**config.mk**
```make
export PLATFORM = ihp-sg13g2
export DESIGN_NAME = psum_adder_tree
export DESIGN_NICKNAME = d
export VERILOG_FILES = /design/src/rtl/psum_adder_tree.sv
export SDC_FILE = /design/constraint.sdc
export NUM_CORES = 1
export LEC_CHECK = 0
export ABC_AREA = 1
export BUFFER_PORTS_ARGS = -buffer_cell sg13g2_buf_2
export CAP_MARGIN = 20
export CORE_UTILIZATION = 60
export CTS_CLUSTER_SIZE = 4
export DETAILED_ROUTE_END_ITERATION = 16
export GPL_TIMING_DRIVEN = 0
export PLACE_DENSITY_LB_ADDON = 0.15
export SETUP_SLACK_MARGIN = 0.02
export SYNTH_ARGS = -nofsm -noshare
export SYNTH_HDL_FRONTEND = slang
export SYNTH_MEMORY_MAX_BITS = 65536
export SYNTH_SLANG_ARGS = --single-unit
```
**constraint.sdc**
```tcl
create_clock -name clk -period 4.05 [get_ports clk]
set_input_delay 0.2025 -clock clk [delete_from_list [all_inputs] [get_ports clk]]
set_output_delay 0.2025 -clock clk [all_outputs]
set_load 0.02 [all_outputs]
```
**src/rtl/psum_adder_tree.sv**
```systemverilog
// Partial-sum adder tree: PAR signed lanes reduced by a registered binary tree, then
// accumulated per packet. Define PSUM_SAT_EN to clamp out_sum to OUT_W (default: wrap).
module psum_adder_tree #(
  parameter int PAR   = 9,
  parameter int IN_W  = 32,
  parameter int ACC_W = 48,
  parameter int OUT_W = 32,
  parameter int CNT_W = 16
) (
  input  logic                    clk,
  input  logic                    rst_n,
  input  logic                    in_valid,
  output logic                    in_ready,
  input  logic [PAR*IN_W-1:0]     in_vec,
  input  logic                    in_last,
  output logic                    out_valid,
  input  logic                    out_ready,
  output logic signed [OUT_W-1:0] out_sum,
  output logic [CNT_W-1:0]        out_beats,
  output logic                    out_sat
);

  localparam int D  = (PAR > 1) ? $clog2(PAR) : 1;
  localparam int NW = 2 * PAR;

  logic en;
  logic [D:0] vld_p;
  logic [D:0] last_p;
  logic signed [ACC_W-1:0] tree_p [0:D][0:NW-1];
  logic signed [ACC_W-1:0] acc_p;
  logic [CNT_W-1:0] cnt_p;
  logic signed [ACC_W-1:0] sum_p;

  function automatic int nodes(input int lvl);
    return (PAR + (1 << lvl) - 1) >> lvl;
  endfunction

  function automatic logic signed [ACC_W-1:0] sext(input logic [IN_W-1:0] x);
    return {{(ACC_W-IN_W){x[IN_W-1]}}, x};
  endfunction

  function automatic logic [CNT_W-1:0] cnt_inc(input logic [CNT_W-1:0] c);
    return (&c) ? c : c + 1'b1;
  endfunction

`ifdef PSUM_SAT_EN
  localparam logic signed [ACC_W-1:0] MAX_A = {{(ACC_W-OUT_W+1){1'b0}}, {(OUT_W-1){1'b1}}};
  localparam logic signed [ACC_W-1:0] MIN_A = {{(ACC_W-OUT_W+1){1'b1}}, {(OUT_W-1){1'b0}}};

  // Returns {clipped_flag, value}.
  function automatic logic [OUT_W:0] clip(input logic signed [ACC_W-1:0] v);
    if (v > MAX_A)      return {1'b1, MAX_A[OUT_W-1:0]};
    else if (v < MIN_A) return {1'b1, MIN_A[OUT_W-1:0]};
    else                return {1'b0, v[OUT_W-1:0]};
  endfunction
`else
  function automatic logic [OUT_W:0] clip(input logic [OUT_W-1:0] v);
    return {1'b0, v};
  endfunction
`endif

  // A held result back-pressures and freezes every stage, so no beat is ever dropped.
  assign in_ready = !(out_valid && !out_ready);
  assign en       = in_ready;
  assign sum_p    = acc_p + tree_p[D][0];

  // Stage 0: sign-extended lanes; stages 1..D: tree levels, odd operand passes through.
  always_ff @(posedge clk) begin
    if (en) begin
      for (int j = 0; j < PAR; j++)
        tree_p[0][j] <= sext(in_vec[j*IN_W +: IN_W]);
      for (int j = PAR; j < NW; j++)
        tree_p[0][j] <= '0;
      for (int l = 1; l <= D; l++) begin
        for (int j = 0; j < PAR; j++) begin
          if (2*j + 1 < nodes(l-1))
            tree_p[l][j] <= tree_p[l-1][2*j] + tree_p[l-1][2*j+1];
          else if (2*j < nodes(l-1))
            tree_p[l][j] <= tree_p[l-1][2*j];
          else
            tree_p[l][j] <= '0;
        end
        for (int j = PAR; j < NW; j++)
          tree_p[l][j] <= '0;
      end
    end
  end

  always_ff @(posedge clk) begin
    if (!rst_n) begin
      vld_p  <= '0;
      last_p <= '0;
    end else if (en) begin
      vld_p  <= {vld_p[D-1:0], in_valid};
      last_p <= {last_p[D-1:0], in_last};
    end
  end

  // Accumulator / output stage.
  always_ff @(posedge clk) begin
    if (!rst_n) begin
      acc_p     <= '0;
      cnt_p     <= '0;
      out_valid <= 1'b0;
      out_sum   <= '0;
      out_beats <= '0;
      out_sat   <= 1'b0;
    end else if (en) begin
      out_valid <= vld_p[D] && last_p[D];
      if (vld_p[D]) begin
        if (last_p[D]) begin
          acc_p     <= '0;
          cnt_p     <= '0;
          out_beats <= cnt_inc(cnt_p);
`ifdef PSUM_SAT_EN
          {out_sat, out_sum} <= clip(sum_p);
`else
          {out_sat, out_sum} <= clip(sum_p[OUT_W-1:0]);
`endif
        end else begin
          acc_p <= sum_p;
          cnt_p <= cnt_inc(cnt_p);
        end
      end
    end
  end

endmodule

```
==> results.py, run 1 <==
metrics = {
    "die": {
        "dieArea_mm2": 0.149,
        "nWellTaps": 0,
        "coreArea_mm2": 0.122,
        "dieWidth_um": 387,
        "die_h_um": 387,
        "pin_count": 344,
        "initial_core_util_pct": 60.7,
        "core.rowCount": 92,
    },
    "worst_hold_path": {
        "hold_class": "register to register",
    },
    "cells_and_area": {
        "nets": 7084,
        "n_antenna_cell": 0,
        "n_fill_cell": 4443,
        "postLayoutCoreUtil_pct": 81.3,
        "areaGrowthSynthToFinish_pct": 33.9,
        "drive_gt1_share_pct": 12.5,
        "final_cells": 6795,
    },
    "setup_path": {
        "cp.required_ps": 4330,
        "critPathMaxFanout": 3,
        "critPathMaxStageDelay_ps": 190,
        "path_class": "register to register",
        "end_kind": "register",
        "cp_slowest_cell": "dfrbpq_1",
        "crit_path_start_kind": "register",
        "crit_arrival_ps": 3650,
        "worst_path_most_repeated_cell": "nand2_2",
    },
    "status": {
        "failed_checks": "fanout limit",
        "outcome": "finished, violations left",
    },
    "clock_network": {
        "cts_num_sinks": 747,
        "clk_latency_ps": 420,
        "cts_buffers": 236,
        "cts_tree": "built",
        "htreeDepth": 5,
        "cts_buffer_depth": 4,
        "clk_pin_slew_worst_paths_ps": 20,
        "cts-resized-gates": 0,
        "root_buffer": "buf_16",
    },
    "yosys": {
        "ys_warn_count": 1,
        "synth.area.top_cells": "dfrbpq_1 49%, nand2_1 10%, mux2_1 6.7%",
        "yosysSeqAreaShare_pct": 49.3,
        "syn_inst": 5044,
        "ys.flop_type": "dfrbpq_1",
        "synth_top_cell_area_share_pct": 49.3,
        "synthDistinctLibCells": 33,
        "synth_area_leader_cell": "dfrbpq_1",
        "synthTopCellsByCount": "1024 x nand2_1, 747 x dfrbpq_1, 733 x inv_1, 562 x nor2_1, 379 x o21ai_1",
        "synth_area_mm2": 0.0742,
        "syn_avg_cell_area_um2": 14.7,
        "yosys.cell_count.top_type": "nand2_1",
        "synth-seq-cells": 747,
    },
    "timing": {
        "finalMaxSlewViolations": 0,
        "relSlewSlack_pct": 79.7,
        "fin_setup_tns_ps": 0,
        "worstMarginPinSlew_ps": 509,
        "whs_ps": 292,
        "finalClockSkew_ps": 16.8,
        "finalCriticalPeriod_ps": 3360,
        "timing.fmax_ghz": 0.297,
        "setup_violations": 0,
        "hold_viol": 0,
        "rsz0062_at_grt": "no",
        "drv_fanout": 1,
        "finalCritPeriodShare_pct": 83.0,
    },
    "power_and_ir_drop": {
        "p_leak_nw": 2350,
        "p_per_area_mw_per_mm2": 280,
        "peakVddDrop_mv": 13.8,
    },
    "detailed_routing": {
        "routed_wl_mm": 195,
        "num_vias": 39600,
        "drt_iter0_drc": 3138,
        "route.detailed.drc": 0,
        "drtAntennaViolNets": 0,
        "dr.pass1.iters": 5,
        "vias_per_cell": 5.83,
        "avgRoutedWirePerCell_um": 28.7,
    },
    "place": {
        "gp_congestion": 0.507,
        "port_buffers": 341,
        "dp.cells": 6261,
        "dp_hpwl_mm": 136,
    },
    "global_routing": {
        "grt_pass1_wl_mm": 286,
        "gr-total-overflow": 0,
        "track_usage_pct": 16.6,
        "grt_max_degree": 17,
        "antenna_found_initial": 1,
        "grt_pass1_vias": 37600,
    },
    "run": {
        "max_cap_viol_count": 0,
    },
}
==> power by group <==
group	switching, mW	internal, mW	total, mW
clock	3.24	8.62	11.9
combinational	2.66	1.66	4.32
sequential	0.519	11.1	11.6
==> stage by stage <==
stage               total power, mW  area, µm²  setup slack (ps)
floorplan                      14.5      79600              1600
global placement               15.4      82700              1170
detailed placement             15.6      83600              1000
CTS                            27.5      99300               912
global route                   28.7      99300               471
finish                         27.8      99300               689
==> area by class of cell <==
type | count | area [µm²] | area share, %
Tie cell | 748 | 5430 | 5.47
Clock inverter | 1 | 5.44 | 0.00548
Multi-Input combinational cell | 3390 | 31800 | 32.0
Sequential cell | 747 | 36600 | 36.8
Inverter | 741 | 4050 | 4.08
Buffer | 164 | 1750 | 1.76
Timing Repair Buffer | 763 | 8800 | 8.86
Clock buffer | 241 | 10900 | 11.0
==> cell families after synthesis <==
logic type | Yosys count | synth area share (%)
xor gates and xnor gates | 121 | 2.37
other | 2 | 0.0196
muxes | 276 | 6.76
AOI/OAI and AO/OA | 782 | 9.69
buffers and inverters | 905 | 7.82
DFF | 747 | 49.3
and+or+nand+nor | 2211 | 24.0
==> critical path: cells and delay by family (launching register included) <==
family	cells	cell delay, ps
simple gates	34	2580
compound gates	2	300
flops	1	190
xor+xnor	1	150
==> cell usage in the layout, fill, tap and decap left out, drive strengths merged <==
master,instances
a21oi,367
o21ai,379
nor2b,38
buf,875
tielo,1
dlygate4sd3,291
nand3b,31
or2,4
a22oi,18
nand4,4
dlygate4sd2,2
inv,742
mux2,276
nand2b,88
a21o,18
xnor2,53
tiehi,747
and2,15
xor2,68
nor2,569
nand3,241
nand2,1221
dfrbpq,747
==> state kept, by name, indices dropped and copies added, names as in the netlist <==
signal	flops
acc_p	32
out_valid	1
last_p	5
out_sum	32
out_beats	16
tree_p	640
vld_p	5
cnt_p	16
==> layer usage <==
metal	wire, µm	GRT usage, %	vias up
Metal5	175	0	-
Metal4	19900	2.44	28
Metal3	75000	23.3	2198
Metal2	99800	42.9	18100
Metal1	-	-	19300
==> what timing repair did <==
item | in CTS | in global routing
hold endpoints to repair | 291 | 0
hold buffers | 291 | 0
setup buffers | 0 | 0
==> final timing paths <==
check	from	to	slack [ps]	cells past startpoint
setup / recovery	tree_p[0][49]	tree_p[1][271]	690	37
hold / removal	last_p[2]	last_p[3]	290	2
setup reg to reg	tree_p[0][49]	tree_p[1][271]	690	37
hold reg to reg	last_p[2]	last_p[3]	290	2
No activity file was read; power rests on OpenSTA's default activity.
==> run 2: changes to the inputs <==
Settings changed: CORE_UTILIZATION 60 to 54.
Clock period 4.05 ns to 2.8 ns, I/O delays scaled along.
==> results.py, run 2 (synthesis results as in run 1) <==
metrics = {
    "cells_and_area": {
        "drive_gt1_share_pct": 14.3,
        "areaGrowthSynthToFinish_pct": 40.3,
        "regMostFlops": "tree_p",
        "final_cell_mix": "904 x nand2_1, 791 x buf_1, 747 x tiehi",
        "nets": 7637,
        "reg.largest.list": "tree_p: 640 flops, acc_p: 32 flops, out_sum: 32 flops",
        "postLayoutCoreUtil_pct": 76.7,
        "largest_reg_flops": 640,
        "final_cells": 7349,
        "final_common_cell": "nand2_1",
    },
    "setup_path": {
        "critPathMaxStageDelay_ps": 200,
        "path_class": "register to register",
        "setup.worst_path.start": "tree_p[0][241]",
        "worst_path_most_repeated_cell": "buf_1",
        "crit_path_start_kind": "register",
        "r2r-start": "tree_p[0][241]",
        "crit_arrival_ps": 3540,
        "cp_slowest_cell": "dfrbpq_2",
        "end_kind": "register",
        "critPathMaxFanout": 2,
        "cp.required_ps": 3090,
    },
    "clock_network": {
        "cts_buffer_depth": 4,
        "cts_buffers": 236,
        "clk_pin_slew_worst_paths_ps": 20,
        "clk_latency_ps": 420,
        "cts_num_sinks": 747,
        "htreeDepth": 5,
        "root_buffer": "buf_16",
        "cts_tree": "built",
    },
    "timing": {
        "timing.fmax_ghz": 0.308,
        "setup_violations": 24,
        "rsz0062_at_grt": "yes",
        "finalCriticalPeriod_ps": 3250,
        "finalCritPeriodShare_pct": 116,
        "finalMaxSlewViolations": 0,
        "drv_fanout": 1,
        "finalClockSkew_ps": 17.4,
        "worstMarginPinSlew_ps": 543,
        "whs_ps": 276,
        "fin_setup_tns_ps": -4760,
        "relSlewSlack_pct": 78.3,
        "fin_ws_ps": -452,
        "hold_viol": 0,
    },
    "place": {
        "dp.cells": 6262,
        "dp_hpwl_mm": 137,
        "gp_congestion": 0.506,
        "port_buffers": 341,
    },
    "die": {
        "die_h_um": 406,
        "dieArea_mm2": 0.165,
        "pin_count": 344,
        "nWellTaps": 0,
        "dieWidth_um": 406,
        "coreArea_mm2": 0.136,
        "initial_core_util_pct": 54.7,
        "core.rowCount": 97,
    },
    "global_routing": {
        "gr-total-overflow": 0,
        "grt_max_degree": 17,
        "antenna_found_initial": 1,
        "grt_pass1_vias": 38400,
        "grt_pass1_wl_mm": 284,
        "track_usage_pct": 15.0,
    },
    "detailed_routing": {
        "drt-metal2-wl_mm": 100,
        "route.detailed.drc": 0,
        "vias_per_cell": 5.57,
        "routed_wl_mm": 199,
        "metal3_length_mm": 77.9,
        "dr.pass1.iters": 5,
        "drt_iter0_drc": 3051,
        "num_vias": 40900,
        "avgRoutedWirePerCell_um": 27.1,
        "wl_metal4_mm": 20.4,
        "drtAntennaViolNets": 0,
    },
    "worst_hold_path": {
        "worstHoldStart": "in_vec[110]",
        "hold_class": "input port to register",
    },
    "power_and_ir_drop": {
        "p_per_area_mw_per_mm2": 397,
        "p_leak_nw": 2900,
        "peakVddDrop_mv": 25.9,
        "finalPower_mw": 41.3,
    },
    "run": {
        "max_cap_viol_count": 0,
    },
    "status": {
        "failed_checks": "fanout limit, setup timing",
        "outcome": "finished, violations left",
    },
}
-- run 2: changes by cell type in the layout (fill, tap and decap cells not counted), moves of 15 or more --
cell / before / now
a21oi_1: 367 / 352
nand2_2: 197 / 317
buf_1: 268 / 791
nand2_1: 1024 / 904
buf_2: 345 / 369
a21oi_2: 0 / 15
dfrbpq_2: 0 / 21
dfrbpq_1: 747 / 726
-- run 2: area by class of cell --
class	instances	area, µm²
flip-flops and latches	747	36600
multi-input cells	3390	32400
fillers	5458	31600
repair buffers	1316	12900
clock buffers	241	10900
tie cells	748	5430
inverters	741	4050
plain buffers	164	1760
clock inverters	1	5.44
diodes	1	5.44
-- run 2: worst paths after layout --
path                     to  depth (start not counted)  slack [ps]
max          tree_p[1][351]                         37        -450
min          tree_p[0][254]                          4         280
max reg2reg  tree_p[1][351]                         37        -450
min reg2reg       last_p[2]                          2         290
-- run 2: metrics by stage --
stage	instance area (µm²)	setup WS [ps]
global placement	82700	-135
detailed placement	83600	-232
finish	104000	-452
global route	104000	-629
CTS	102000	-120
floorplan	79600	348
-- run 2: what timing repair did --
item | 4_1_cts | 5_1_grt
hold endpoints to repair | 293 | 0
hold buffers | 291 | 0
setup buffers | 371 | 321
endpoints found under the setup margin | 44 | 113
pin swaps | 34 | 106
resized for setup | 41 | 166
-- run 2: layer usage --
metal | share of wire [%] | global-route usage, %
Metal5 | 0.18 | 0.0351
Metal3 | 39 | 21.6
Metal2 | 50 | 37.4
Metal4 | 10 | 2.82
-- run 2: report_power, final --
group	switching (mW)	internal, mW
Clock	4.60	12.5
Combinational	4.32	3.11
Sequential	0.734	16.1
-- run 2: worst max-delay path, delay by kind of cell (launching register included) --
kind                   cells  cell delay [ps]
AND/OR/NAND/NOR           17             1320
buffers and inverters     16             1130
AO/OA/AOI/OAI              3              330
flip-flops                 1              200
XOR/XNOR                   1              150
==> run 3: changes to the inputs <==
Settings changed: REMOVE_ABC_BUFFERS from default to 1, SETUP_SLACK_MARGIN 0.02 to 0.2.
==> results.py, run 3 (synthesis results as in run 1) <==
metrics = {
    "setup_path": {
        "crit_arrival_ps": 4100,
        "r2r_slack_ps": -1020,
        "worst_path_most_repeated_cell": "buf_1",
        "end_kind": "register",
        "path_class": "register to register",
        "cp_slowest_cell": "dfrbpq_1",
        "crit_path_start_kind": "register",
        "cp_top_family": "buffers and inverters",
        "critPathMaxFanout": 2,
        "crit_buf_inv": 38,
        "cp.required_ps": 3090,
        "critPathMaxStageDelay_ps": 230,
    },
    "cells_and_area": {
        "areaGrowthSynthToFinish_pct": 48.7,
        "stdcell_area_mm2": 0.110,
        "n_fill_cell": 4665,
        "final_cell_mix": "1277 x buf_1, 880 x nand2_1, 747 x tiehi",
        "largest_reg_flops": 640,
        "regMostFlops": "tree_p",
        "final_common_cell": "buf_1",
        "reg.largest.list": "tree_p: 640 flops, acc_p: 32 flops, out_sum: 32 flops",
        "drive_gt1_share_pct": 17.0,
        "nets": 8373,
    },
    "place": {
        "dp_slack_ps": -268,
        "gp_congestion": 0.519,
        "place_area_mm2": 0.0826,
        "port_buffers": 342,
        "dp_hpwl_mm": 99.5,
    },
    "timing": {
        "finalCriticalPeriod_ps": 3820,
        "drv_fanout": 1,
        "finalMaxSlewViolations": 0,
        "finalClockSkew_ps": 23.3,
        "rsz0062_at_grt": "yes",
        "setup_violations": 99,
        "fin_setup_tns_ps": -34440,
        "finalCritPeriodShare_pct": 136,
        "whs_ps": 238,
        "relSlewSlack_pct": 87.7,
        "hold_viol": 0,
        "worstMarginPinSlew_ps": 309,
        "timing.fmax_ghz": 0.262,
        "fin_ws_ps": -1020,
    },
    "die": {
        "nWellTaps": 0,
        "coreArea_mm2": 0.136,
        "core.rowCount": 97,
        "dieArea_mm2": 0.165,
        "dieWidth_um": 406,
        "pin_count": 344,
        "die_h_um": 406,
        "initial_core_util_pct": 54.7,
    },
    "clock_network": {
        "clk_pin_slew_worst_paths_ps": 20,
        "root_buffer": "buf_16",
        "cts_buffers": 236,
        "clk_latency_ps": 420,
        "cts_tree": "built",
        "htreeDepth": 5,
        "cts_num_sinks": 747,
        "cts_buffer_depth": 4,
    },
    "run": {
        "max_cap_viol_count": 0,
    },
    "detailed_routing": {
        "route.detailed.drc": 0,
        "routed_wl_mm": 215,
        "num_vias": 46100,
        "vias_per_cell": 5.70,
        "avgRoutedWirePerCell_um": 26.6,
        "dr.pass1.iters": 5,
        "drt_iter0_drc": 4253,
        "drtAntennaViolNets": 0,
    },
    "global_routing": {
        "grt_pass1_vias": 41000,
        "grt_max_degree": 17,
        "gr-total-overflow": 0,
        "antenna_found_initial": 0,
        "grt_pass1_wl_mm": 281,
        "track_usage_pct": 14.2,
    },
    "power_and_ir_drop": {
        "p_leak_nw": 2690,
        "p_per_area_mw_per_mm2": 394,
        "peakVddDrop_mv": 13.8,
    },
    "status": {
        "outcome": "finished, violations left",
        "failed_checks": "fanout limit, setup timing",
    },
    "worst_hold_path": {
        "hold_class": "input port to register",
    },
}
[run 3: cell count changes in the layout (fill, tap and decap cells not counted), moves of 8 or more]
cell,before,now
buf_1,791,1277
buf_2,369,596
buf_8,8,48
nand2_1,904,880
nand2_2,317,341
a21oi_1,352,329
a21oi_2,15,38
buf_16,253,241
inv_1,732,721
inv_2,10,18
[run 3: path summary, 6_finish.rpt]
kind	end	start	cells after the start
worst min register to register	last_p[3]	last_p[2]	2
worst max-delay path	tree_p[2][387]	tree_p[1][384]	44
worst max register to register	tree_p[2][387]	tree_p[1][384]	44
worst min-delay path	tree_p[4][412]	out_ready	6
[run 3: worst register-to-register path, delay by kind of cell, from the launching register on]
| family | cells | stage delay [ps] |
|---|---|---|
| AO/OA/AOI/OAI | 2 | 270 |
| AND/OR/NAND/NOR | 4 | 320 |
| buffers and inverters | 38 | 2850 |
| flip-flops | 1 | 230 |
[run 3: what timing repair did]
item / in CTS / in global routing
endpoints found under the hold margin: 293 / 0
setup buffers: 1110 / 245
resized for setup: 155 / 438
hold buffers: 292 / 0
endpoints found under the setup margin: 144 / 192
pin swaps: 100 / 106
[run 3: area by class of cell]
| cell class | count | area, µm² | area share [%] |
|---|---|---|---|
| antenna | 1 | 5.44 | 0.00493 |
| clock buffer | 241 | 10900 | 9.91 |
| clock inverter | 1 | 5.44 | 0.00493 |
| inverter | 741 | 4080 | 3.70 |
| multi-input combinational | 3390 | 32600 | 29.6 |
| sequential | 747 | 36600 | 33.2 |
| tie | 748 | 5430 | 4.92 |
| timing repair buffer | 2216 | 20600 | 18.7 |
[run 3: routing by layer]
layer / part of all wire (%) / track usage (%) / vias up / routed length, µm
Metal1: - / - / 21900 / -
Metal4: 17 / 3.30 / 97 / 35800
Metal5: 0.082 / 0 / - / 176
Metal2: 48 / 36.6 / 20600 / 104000
Metal3: 35 / 19.0 / 3580 / 75400
[run 3: where the power goes]
group / internal, mW / switching, mW
Clock: 12.5 / 4.78
Combinational: 4.13 / 5.19
Sequential: 16.1 / 0.748
Total: 32.7 / 10.7
[run 3: through the flow]
| stage | power [mW] | std cells | util [%] |
|---|---|---|---|
| global route | 44.8 | 8084 | 81.3 |
| finish | 43.4 | 8085 | 81.3 |
| CTS | 40.9 | 7839 | 78.8 |
| global placement | 22.6 | 5968 | 59.7 |
| floorplan | 21.1 | 5626 | - |
| detailed placement | 22.2 | 6195 | 60.9 |
